`src/rtl/seq_mult_ctrl.sv`:
```
// Repeated-addition unsigned multiplier with its own load/compute/done control FSM.
// Define MULT_OPSWAP_EN to swap operands in LDB so the loop runs min(A,B) times.
module seq_mult_ctrl #(
    parameter int W  = 16,
    parameter int PW = 2 * W
) (
    input  logic          clk,
    input  logic          rst,
    input  logic          start,
    input  logic [W-1:0]  data_in,
    input  logic          data_vld,
    output logic          data_rdy,
    output logic          busy,
    output logic          done,
    output logic [PW-1:0] product,
    output logic          eqz
);

    localparam logic [2:0] ST_IDLE = 3'd0;
    localparam logic [2:0] ST_LDA  = 3'd1;
    localparam logic [2:0] ST_LDB  = 3'd2;
    localparam logic [2:0] ST_CALC = 3'd3;
    localparam logic [2:0] ST_DONE = 3'd4;

    logic [2:0]    state_q, state_d;
    logic [W-1:0]  a_q, a_d;
    logic [W-1:0]  b_q, b_d;
    logic [PW-1:0] p_q, p_d;

    always_ff @(posedge clk) begin
        if (rst) begin
            state_q <= ST_IDLE;
            a_q     <= '0;
            b_q     <= '0;
            p_q     <= '0;
        end else begin
            state_q <= state_d;
            a_q     <= a_d;
            b_q     <= b_d;
            p_q     <= p_d;
        end
    end

    always_comb begin
        state_d = state_q;
        a_d     = a_q;
        b_d     = b_q;
        p_d     = p_q;
        case (state_q)
            ST_IDLE: begin
                if (start) begin
                    p_d     = '0;
                    state_d = ST_LDA;
                end
            end
            ST_LDA: begin
                if (data_vld) begin
                    a_d     = data_in;
                    state_d = ST_LDB;
                end
            end
            ST_LDB: begin
                if (data_vld) begin
`ifdef MULT_OPSWAP_EN
                    // Keep the smaller operand as the loop count.
                    if (data_in > a_q) begin
                        a_d = data_in;
                        b_d = a_q;
                    end else begin
                        b_d = data_in;
                    end
`else
                    b_d = data_in;
`endif
                    state_d = ST_CALC;
                end
            end
            ST_CALC: begin
                if (b_q != '0) begin
                    p_d = p_q + {{(PW-W){1'b0}}, a_q};
                    b_d = b_q - {{(W-1){1'b0}}, 1'b1};
                end else begin
                    state_d = ST_DONE;
                end
            end
            ST_DONE: begin
                state_d = ST_IDLE;
            end
            default: begin
                state_d = ST_IDLE;
            end
        endcase
    end

    assign data_rdy = (state_q == ST_LDA) || (state_q == ST_LDB);
    assign busy     = (state_q != ST_IDLE);
    assign done     = (state_q == ST_DONE);
    assign product  = p_q;
    assign eqz      = (b_q == '0);

endmodule

```
`config.mk`:
```
export PLATFORM = ihp-sg13g2
export DESIGN_NAME = seq_mult_ctrl
export DESIGN_NICKNAME = d
export VERILOG_FILES = /design/src/rtl/seq_mult_ctrl.sv
export SDC_FILE = /design/constraint.sdc
export NUM_CORES = 1
export LEC_CHECK = 0
export ABC_CLOCK_PERIOD_IN_PS = 2540
export BUFFER_PORTS_ARGS = -buffer_cell sg13g2_buf_2
export CAP_MARGIN = 20
export CORE_AREA = 22 22 174 177
export CTS_CLUSTER_DIAMETER = 100
export DETAILED_ROUTE_END_ITERATION = 7
export DIE_AREA = 0 0 196 199
export SYNTH_ARGS = -nofsm -noshare
export SYNTH_HDL_FRONTEND = slang
export SYNTH_SLANG_ARGS = --single-unit
```
`constraint.sdc`:
```
create_clock -name clk -period 2.54 [get_ports clk]
set_input_delay 0.254 -clock clk [delete_from_list [all_inputs] [get_ports clk]]
set_output_delay 0.254 -clock clk [all_outputs]
set_load 0.02 [all_outputs]
```
Yosys cells after proc, flatten, opt, wreduce, memory -nomap -nowiden
Cells that the tools add are included.
Operators by class
  add/subtract/negate cells: 2
  div/mod/pow operators: 0
  multipliers: 0
  shift-type cells: 0
  $lt $le $gt $ge: 0
  bitwise logic cells: 0
  reduce and logical (&&, ||, !) cells: 11
  muxes and demuxes: 11
  equal/unequal tests: 9
Operator list (number)
  $mux W32: 2
  $pmux W32 S2: 1
  $add A32 B16 Y32: 1
  $mux W16: 2
  $pmux W16 S2: 1
  $logic_not A16 Y1: 1
  $reduce_bool A16 Y1: 1
  $sub A16 B1 Y16 const B: 1
  $mux W3: 4
  $pmux W3 S4: 1
  $ne A2 B2 Y1 const B: 5
  $eq A3 B2 Y1 const B: 2
  $reduce_and A3 Y1: 2
  $reduce_and A4 Y1: 1
  $reduce_bool A2 Y1: 2
  $eq A3 B1 Y1 const B: 1
  $eq A3 B3 Y1 const B: 1
  $logic_not A3 Y1: 1
  $reduce_bool A3 Y1: 1
  $reduce_and A2 Y1: 1
  $logic_or A1 B1 Y1: 1
Storage, ports and cells
  word-level logic and storage cells: 37
  input port bits: 20
  bits in latches: 0
  bits in writable memories: 0
  bits in read-only memories: 0
  flip-flop bits (word level): 67
  memories kept: 0

Logic depth before layout (Yosys ltp)
Gate-level depths: netlist of the first run.
  depth after elaboration: 3
  mapped depth: 14
  gate-level depth less buffers: 10

Worst setup path after synthesis of the first run
No wires, ideal clock.
  path kind: register to register
  start: register p_q[9], in the netlist product[9]
  end: register p_q[21], in the netlist product[21]
  stages on the path, launching flop included: 15
  path slack: 0.665 ns
  data arrival time: 1.749 ns
  library setup time: 0.126 ns
  cell sequence: dfrbpq_1 buf_4 xnor2_1 nor4_2 o21ai_1 a21o_1 a221oi_1 buf_2 a22oi_1 nor4_2 o21ai_1 buf_4 buf_8 or3_1 a21oi_1
Between the ends
  word-level cells in the longest chain between the ends: 3
Ends and longest elaborated chain
  start, declared: line 28  | logic [PW-1:0] p_q, p_d;
  start signal, assigned: line 40  | p_q <= p_d;
  $add A32 B16 Y32: line 80  | p_d = p_q + {{(PW-W){1'b0}}, a_q};
  $mux W32: line 79  | if (b_q != '0) begin
  $pmux W32 S2: line 49  | case (state_q)
Every way passes these cells. The select of a mux whose other input is x is not followed.
A chain may end at the register's enable or synchronous reset.

Worst setup path in the final report of the first run
  start: register p_q[9], in the netlist product[9]
  end: register p_q[26], in the netlist product[26]
The elaborated chain is that of the path after synthesis.

==> metrics.md, run 1 <==
| Metric | Value |
|---|---|
| ANT cells | 0 |
| GRT Total Usage | between 5 and 6% |
| WP data required | 2710 ps |
| Clk slew on worst S/H paths | approximately 30 ps |
| Max-fanout violation count | 1 |
| IO buf count | 55 |
| Yosys synthesis warning count | 1 |
| Placed Cells | 675 |
| Via density | approximately 5.9 |
| Relative slew slack | 84.6% |
| DRC Markers | 0 |
| Metal2 WL | about 8500 um |
| DR iter-0 viols | 200 |
| Fin nets | a little over 700 |
| Synth area leaders | dfrbpq_1 (41%), o21ai_1 (7.5%), nand2_1 (6.1%) |
| Number of distinct library cells after synthesis | 31 |
| Ordered cell list for the critical path | buf_1, nor2_1, o21ai_1, o21ai_1, a21o_1, a22oi_1, a22oi_1, nor4_2, o21ai_1, buf_1, or3_1, a21oi_1 |
| Area Overhead vs Synth | 20.8% |
| First-pass GRT wire length | roughly 26000 um |
| Clk root buf | buf_8 |
| Routed len/inst | about 23 um |
| Non-Filler Cell Area, Final | roughly 9600 um2 |
| Fin. Hold Viols | 0 |
| Ys flop type | dfrbpq_1 |
| Fraction of layout cells with a size suffix above 1 | between 10% and 20% |
| Fin crit share | between 80% and 90% |
| TAP cells | 0 |
| Post-DP HPWL | 13100 um |
| Syn Inst Count | ~560 |
| Leading area contributor after synthesis | dfrbpq_1 |
| Worst Skew | ~5.2 ps |
| First-pass DRT Iterations | 5 |
| Top cell type's share of synthesized area | roughly two fifths |
| CP Max Fanout | 8 |
| Grt total ovfl | 0 |
| Leakage power total | slightly below 900 nW |
| CTS max path bufs | 2 |
| CTS tree | built |
| Worst setup SP type | flop |
| Count of pins over their slew limit | 0 |
| Setup crit end kind | flop |
| Final ANT Viol Nets | 0 |
| Crit-path slowest cell | a22oi_1 |
| Slowest stage delay, CP | 230 ps |
| Worst hold path class | in2reg |
| Final setup viols | 0 |
| CP most frequent cell | o21ai_1 |
| Max-Cap Viols | 0 |
| Ports | 56 |
| Starting Density | 34.7% |
| Post-Route Utilization | roughly two fifths |
| Cts hold-fix bufs | 0 |
| Number of fillers in the final layout | 1454 |
| Failing checks | fanout limit |
| Max Used Layer | Metal4 |
| CTS H-tree lvls | 4 |
| Unrepaired setup endpoints after global routing | false |
| Clock Sinks | between 60 and 70 |
| Syn Area/Cell | 14.1 um2 |
| Worst slew pin tran | 386 ps |
| Pwr dens | approximately 320 nW/um2 |
| Max IR drop VDD | roughly 8100 uV |
| Metal3 WL post-DR | about 7300 um |
| Max Fclk | approximately 460 MHz |
| Routability cong. | between 0.5 and 0.6 |
| Num CTS Buffers | 17 |
| Number of global-route vias before repair | slightly above 4000 |
| Data arrival, critical path | 2340 ps |
| Post-Syn Area | 7950 um2 |
| Via count | between 4000 and 5000 |
| Clock latency on the worst-skew pair | ~300 ps |
| Initial antenna violation count | 0 |
| Row count | 40 |
| Final min period | 2170 ps |
| Chip height | 199 um |
| Largest net degree at the start of global routing | 17 |
| Setup TNS | 0 ps |
| Metal4 WL post-DR | 684 um |
| Crit path kind | reg2reg |
| Yosys reg bits | 67 |
| Post-DP Area | between 8000 and 9000 um2 |
| Chip Width | 196 um |
| Die Area | 39000 um2 |
| Sequential area share after synthesis | 41.3% |
| Final std cells w/o fill | a little over 700 |
| Status | finished with violations |
| Core area | approximately 23000 um2 |
| Post-Route WL | between 15000 and 20000 um |
[cells in the mapped netlist, drive strengths merged (10+ instances only)]
master	instances
a21o	10
a21oi	46
a22oi	28
buf	48
dfrbpq	67
inv	25
mux2	11
nand2	67
nand3	16
nand4	10
nor2	61
nor3	23
nor4	11
o21ai	66
or3	16
[layout by cell type, fill, tap and decap left out, drive strengths merged, types with 10 or more instances in the layout]
master  count
nand4      10
nand2      67
or3        16
nand3      16
mux2       11
o21ai      66
a21oi      46
a21o       10
buf       114
inv        38
tiehi      67
nor4       11
nor2       61
dfrbpq     67
a22oi      28
nor3       23
[area by class of cell]
cell class | instances | area (um2) | share of cell area (%)
Multi-Input combinational cell | 422 | 4080 | 42.5
Clock inverter | 13 | 70.8 | 0.736
Clock buffer | 17 | 749 | 7.80
Tie cell | 67 | 486 | 5.06
Timing Repair Buffer | 97 | 806 | 8.38
Inverter | 25 | 136 | 1.42
Sequential cell | 67 | 3280 | 34.2
[critical path, delay by kind of cell, from the launching register on]
kind,cells,cell delay [ps]
AOI/OAI and AO/OA,7,1130
DFF,1,180
and+or+nand+nor,3,410
buffers and inverters,2,320
[final timing paths]
path / startpoint / endpoint / slack (ps) / depth (start not counted)
worst min register to register: state_q[2] / state_q[0] / 290 / 1
worst max-delay path: product[9] / product[26] / 370 / 12
worst min-delay path: data_in[10] / a_q[10] / 140 / 3
worst max register to register: product[9] / product[26] / 370 / 12
[power breakdown]
part | internal [mW] | total [mW] | switching (mW)
logic | 0.0855 | 0.250 | 0.164
registers | 1.47 | 1.49 | 0.0220
clock network | 0.957 | 1.36 | 0.402
[metal layers]
layer,global-route usage (%),vias to the layer above
Metal4,0.208,0
Metal5,0,-
Metal3,9.35,125
Metal1,-,2238
Metal2,14.4,1806
[stage by stage]
stage,setup slack (ps),hold slack [ps],total power [mW]
2_1_floorplan,665,261,1.68
3_3_place_gp,310,280,1.75
3_5_place_dp,234,282,1.75
4_1_cts,228,116,3.13
5_1_grt,142,119,3.21
6_report,368,140,3.10
[repair_timing]
item,4_1_cts,5_1_grt
setup buffers,0,3
gates resized for setup,0,0
endpoints found under the setup margin,0,3
[state kept, by name, indices dropped and copies added, names as in the netlist]
name     count
b_q         16
state_q      3
a_q         16
product     32
[cells by family after synthesis]
family / count (synthesis) / synth area share [%]
buffers and inverters: 73 / 7.35
AO/OA/AOI/OAI: 153 / 18.7
XOR/XNOR: 17 / 3.10
multiplexers: 11 / 2.51
flip-flops: 67 / 41.3
AND/OR/NAND/NOR: 241 / 26.9
other: 1 / 0.0913
Power figures use the tool's default switching activity.
==> run 2, diff against run 1 <==
Settings changed: ABC_AREA set to 1, CORE_AREA 22 22 174 177 to 22 22 165 168, CTS_CLUSTER_DIAMETER 100 to 60, DIE_AREA 0 0 196 199 to 0 0 187 190, RECOVER_POWER set to 100.
==> metrics.md, run 2 <==
| Metric | Value |
|---|---|
| Status | finished with violations |
| Failing checks | fanout limit |
| WHS | around 160 ps |
| CTS max path bufs | 2 |
| Power Total | approximately 3.9 mW |
| Mux share of post-synthesis cell area | 0% |
| Pwr dens | roughly 450 nW/um2 |
| Count of pins over their slew limit | 0 |
| Leading area contributor after synthesis | dfrbpq_1 |
| Number of distinct library cells after synthesis | 29 |
| Metal3 WL post-DR | between 5000 and 6000 um |
| Clock Sinks | 67 |
| Via count | about 3500 |
| WP data required | 2700 ps |
| Clk slew on worst S/H paths | 30 ps |
| Post-cts gate resize count | 0 |
| Final setup viols | 0 |
| Max-Cap Viols | 0 |
| Die Area | 35500 um2 |
| Starting Density | between 30 and 40% |
| Worst hold path class | in2reg |
| Chip height | approximately 190 um |
| Crit-path slowest cell | dfrbpq_1 |
| Data arrival, critical path | about 2400 ps |
| Number of global-route vias before repair | between 3000 and 4000 |
| Synth top cells by count | nand2_1 (85), dfrbpq_1 (67), a21oi_1 (66) |
| Crit path kind | reg2reg |
| Post-Syn Area | around 7000 um2 |
| Synth area leaders | dfrbpq_1 (47%), nand2_1 (8.8%), a21oi_1 (8.5%) |
| Top cell type's share of synthesized area | between 40% and 50% |
| GRT Total Usage | under 10% |
| Grt total ovfl | 0 |
| Clk root buf | buf_8 |
| Unrepaired setup endpoints after global routing | false |
| Leading cell type in the layout, fill and taps excluded | nand2_1 |
| Via density | 5.19 |
| Final std cells w/o fill | about 670 |
| Area Overhead vs Synth | 24.5% |
| Ports | 56 |
| Slowest stage delay, CP | 220 ps |
| Ordered cell list for the critical path | nor3_2, inv_2, nor2_2, inv_2, nor2_2, nand2_1, nor2_2, nand2_2, nor2_2, nand2b_2, nor2_2, nand2b_2, nor2_2, nand2b_2, nor2_2, nand2_2, nand2_2, nand2_1, buf_1, buf_1, o21ai_1, a21oi_1 |
| CTS H-tree lvls | 4 |
| Max Fclk | around 440 MHz |
| Fraction of layout cells with a size suffix above 1 | under 10% |
| Max FFs per register | 32 |
| Number of fillers in the final layout | approximately 1300 |
| Fin. Hold Viols | 0 |
| Core area | about 20000 um2 |
| Largest net degree at the start of global routing | 17 |
| Post-Route Utilization | between 40 and 50% |
| Metal4 WL post-DR | 237 um |
| Largest family of logic cells by synthesized area | simple AND/OR/NAND/NOR gates |
| Fin nets | slightly below 700 |
| Clock latency on the worst-skew pair | slightly below 300 ps |
| Routed len/inst | ~20 um |
| Post-Route WL | roughly 13000 um |
| Most frequent cells in the layout | nand2_1 (89), inv_1 (80), dfrbpq_1 (67), tiehi (67), a21oi_1 (66) |
| CP most frequent cell | nor2_2 |
| CP Max Fanout | 8 |
| First-pass GRT wire length | ~21000 um |
| Syn Inst Count | roughly 500 |
| Post-CTS setup buffers | 0 |
| TAP cells | 0 |
| Final min period | about 2300 ps |
| Fin crit share | between 80 and 90% |
| IO buf count | 55 |
| Max IR drop VDD | approximately 9800 uV |
| Worst setup SP type | flop |
| Metal2 WL | approximately 7500 um |
| Simple-gate portion of the synthesized area | 27.1% |
| Worst Skew | about 7.7 ps |
| Setup crit end kind | flop |
| Ys flop type | dfrbpq_1 |
| Yosys reg bits | 67 |
| Max-fanout violation count | 1 |
| Yosys synthesis warning count | 1 |
| Chip Width | around 190 um |
| Relative slew slack | between 80% and 90% |
| CTS tree | built |
| Placed Cells | approximately 640 |
| Count leader, synth | nand2_1 |
| Final ANT Viol Nets | 0 |
| Syn Area/Cell | 13.7 um2 |
| DRC Markers | 0 |
| Compound-Gate Fraction of Synth Area | between 10% and 20% |
| XOR/XNOR Fraction of Synth Area | roughly 1.4% |
| Row count | 38 |
| Routability cong. | between 0.4 and 0.5 |
| Sequential area share after synthesis | between 40% and 50% |
| First-pass DRT Iterations | 4 |
| Worst slew pin tran | about 400 ps |
| Setup TNS | 0 ps |
| Cts hold-fix bufs | 0 |
| ANT cells | 0 |
| DR iter-0 viols | between 150 and 200 |
| Post-DP HPWL | 10600 um |
| Leakage power total | 764 nW |
| Num CTS Buffers | 17 |
| Initial antenna violation count | 0 |
[run 2: cell count changes after synthesis, sizes merged, moves of 11 or more]
cell,delta
inv,+45
buf,-31
nand2,+31
a22oi,-28
a21oi,+21
nor2,-19
or3,-16
nand3,+13
mux2,-11
[run 2: worst paths after layout]
check,startpoint,endpoint,slack (ps),depth (start not counted)
worst max-delay path,b_q[0],b_q[8],260,22
worst min-delay path,rst,b_q[11],160,2
worst min register to register,product[30],product[30],300,2
worst max register to register,b_q[0],b_q[8],260,22
[run 2: power by group]
| group | total, mW | switching (mW) | internal [mW] |
|---|---|---|---|
| sequential | 1.74 | 0.0802 | 1.66 |
| combinational | 0.828 | 0.557 | 0.271 |
| clock | 1.34 | 0.386 | 0.956 |
| total | 3.91 | 1.02 | 2.88 |
[run 2: critical path: cells and delay by family (launching register included)]
family | cells | cell delay [ps]
AO/OA/AOI/OAI | 2 | 160
buffers and inverters | 4 | 430
AND/OR/NAND/NOR | 16 | 1330
flip-flops | 1 | 220
[run 2: cell families (layout without fill, tap and decap cells)]
logic type	Yosys count	after routing
other	1	67
buffers and inverters	87	176
AOI/OAI and AO/OA	130	130
DFF	67	67
xor gates and xnor gates	7	7
and+or+nand+nor	219	219
[run 2: through the flow]
stage,worst slack [ps],area [um2]
floorplan,684,7500
global placement,375,8020
detailed placement,299,8020
CTS,280,8840
global route,29.5,8740
finish,259,8740
[run 2: final cells by class]
cell class	count	area, um2	area share [%]
Clock buffer	17	749	8.58
Clock inverter	13	70.8	0.810
Inverter	70	390	4.47
Multi-Input combinational cell	356	3170	36.3
Sequential cell	67	3280	37.6
Tie cell	67	486	5.57
Timing Repair Buffer	76	586	6.71
[run 2: routing by layer]
| metal | track usage (%) | vias to the layer above | share of wire (%) |
|---|---|---|---|
| Metal5 | 0 | - | 0 |
| Metal4 | 0 | 0 | 1.8 |
| Metal3 | 7.80 | 47 | 41 |
| Metal2 | 13.6 | 1466 | 57 |
| Metal1 | - | 1946 | - |
==> run 3, diff against run 2 <==
Settings changed: CTS_BUF_LIST set to sg13g2_buf_16.
==> metrics.md, run 3 (synthesis results as in run 2) <==
| Metric | Value |
|---|---|
| Placed Cells | approximately 640 |
| Fraction of layout cells with a size suffix above 1 | approximately 9.9% |
| Fin nets | around 680 |
| Fin. Hold Viols | 0 |
| Number of global-route vias before repair | between 3000 and 4000 |
| DR iter-0 viols | between 150 and 200 |
| Pre-CTS setup slack | 299 ps |
| Largest net degree at the start of global routing | 17 |
| Post-DP HPWL | approximately 11000 um |
| Routed len/inst | 19.9 um |
| Clk slew on worst S/H paths | about 20 ps |
| Die Area | between 30000 and 40000 um2 |
| Max FFs per register | 32 |
| Most frequent cells in the layout | nand2_1 (89), inv_1 (80), dfrbpq_1 (67), tiehi (67), a21oi_1 (66) |
| Leakage power total | 764 nW |
| Chip Width | 187 um |
| Ports | 56 |
| Chip height | about 190 um |
| GRT Total Usage | under 10% |
| Ordered cell list for the critical path | nor3_2, inv_2, nor2_2, inv_2, nor2_2, nand2_1, nor2_2, nand2_2, nor2_2, nand2b_2, nor2_2, nand2b_2, nor2_2, nand2b_2, nor2_2, nand2_2, nand2_2, nand2_1, buf_1, buf_1, o21ai_1, a21oi_1 |
| Post-Route Utilization | 42.8% |
| Max IR drop VDD | between 9000 and 10000 uV |
| Clock Sinks | 67 |
| Worst slew pin tran | between 400 and 500 ps |
| Fin crit share | around 90% |
| Initial antenna violation count | 0 |
| Row count | 38 |
| Failing checks | fanout limit |
| IO buf count | 55 |
| Leading cell type in the layout, fill and taps excluded | nand2_1 |
| Final min period | approximately 2300 ps |
| CP most frequent cell | nor2_2 |
| Slowest stage delay, CP | between 200 and 250 ps |
| ANT cells | 0 |
| Worst hold path class | in2reg |
| Grt total ovfl | 0 |
| Number of fillers in the final layout | about 1300 |
| Post-Route WL | 13200 um |
| Final std cells w/o fill | 666 |
| Area Overhead vs Synth | 24.8% |
| Starting Density | about 34% |
| DRC Markers | 0 |
| Max-Cap Viols | 0 |
| Via count | around 3500 |
| Core area | 20500 um2 |
| Setup crit end kind | flop |
| Post-CTS setup buffers | 0 |
| Worst setup SP type | flop |
| CTS max path bufs | 2 |
| TAP cells | 0 |
| Clk root buf | buf_16 |
| Switching pwr | between 1 and 1.5 mW |
| Cts hold-fix bufs | 0 |
| Max-fanout violation count | 1 |
| Relative slew slack | 83.7% |
| Clock power frac | between 30% and 40% |
| CP Max Fanout | 8 |
| Num CTS Buffers | 17 |
| Status | finished with violations |
| Unrepaired setup endpoints after global routing | false |
| Pint | 2.91 mW |
| Register area | 3280 um2 |
| First-pass GRT wire length | approximately 21000 um |
| Crit path kind | reg2reg |
| Final WS setup | between 200 and 300 ps |
| Post-cts gate resize count | 0 |
| Area of the multi-input gates | between 3000 and 4000 um2 |
| Combinational Power Share | about a fifth |
| Count of pins over their slew limit | 0 |
| First-pass DRT Iterations | 4 |
| CTS H-tree lvls | 4 |
| Final setup viols | 0 |
| CTS tree | built |
| Via density | just over 5 |
| Data arrival, critical path | approximately 2400 ps |
| Routability cong. | roughly 0.50 |
| Final ANT Viol Nets | 0 |
| Crit-path slowest cell | dfrbpq_1 |
| Pwr dens | 449 nW/um2 |
| Worst Skew | 7.64 ps |
| WP data required | 2620 ps |
| Switch share | about a quarter |
| Part of the power in registers | 44.2% |
| Setup TNS | 0 ps |
| Clock latency on the worst-skew pair | 210 ps |
| Max Fclk | approximately 440 MHz |
run 3: through the flow:
stage | instance area [um2] | hold WS, ps | total power [mW]
detailed placement | 8020 | 290 | 2.59
CTS | 8860 | 228 | 3.97
global route | 8760 | 231 | 4.12
finish | 8760 | 243 | 3.93
global placement | 8020 | 287 | 2.56
floorplan | 7500 | 277 | 2.37
run 3: layout make-up:
class | count | area share, %
flip-flops and latches | 67 | 37.5
multi-input cells | 356 | 36.2
clock buffers | 17 | 8.80
repair buffers | 76 | 6.69
tie cells | 67 | 5.55
inverters | 70 | 4.45
clock inverters | 13 | 0.808
run 3: worst paths after layout:
check | startpoint | end | slack [ps] | cells after the start
max | b_q[0] | b_q[8] | 260 | 22
min reg2reg | product[30] | product[30] | 300 | 2
min | rst | b_q[11] | 240 | 2
max reg2reg | b_q[0] | b_q[8] | 260 | 22
run 3: power by group through the flow:
stage / logic, mW / registers (mW) / clock network (mW)
global route: 0.933 / 1.75 / 1.43
floorplan: 0.644 / 1.73 / 0
finish: 0.827 / 1.74 / 1.37
global placement: 0.815 / 1.75 / 0
CTS: 0.845 / 1.74 / 1.39
detailed placement: 0.836 / 1.75 / 0
run 3: critical path, delay by kind of cell, from the launching register on:
| family | cells | cell delay, ps |
|---|---|---|
| compound gates | 2 | 160 |
| flops | 1 | 220 |
| buf+inv | 4 | 430 |
| simple gates | 16 | 1330 |
run 3: layer usage:
metal   share of wire [%]  routed length, um  global-route usage, %  up-vias
Metal1                  -                  -                      -     1947
Metal2                 57               7510                   13.6     1466
Metal3                 42               5500                   7.83       42
Metal4                1.7                222                      0        0
Metal5                  0                  0                      0        -
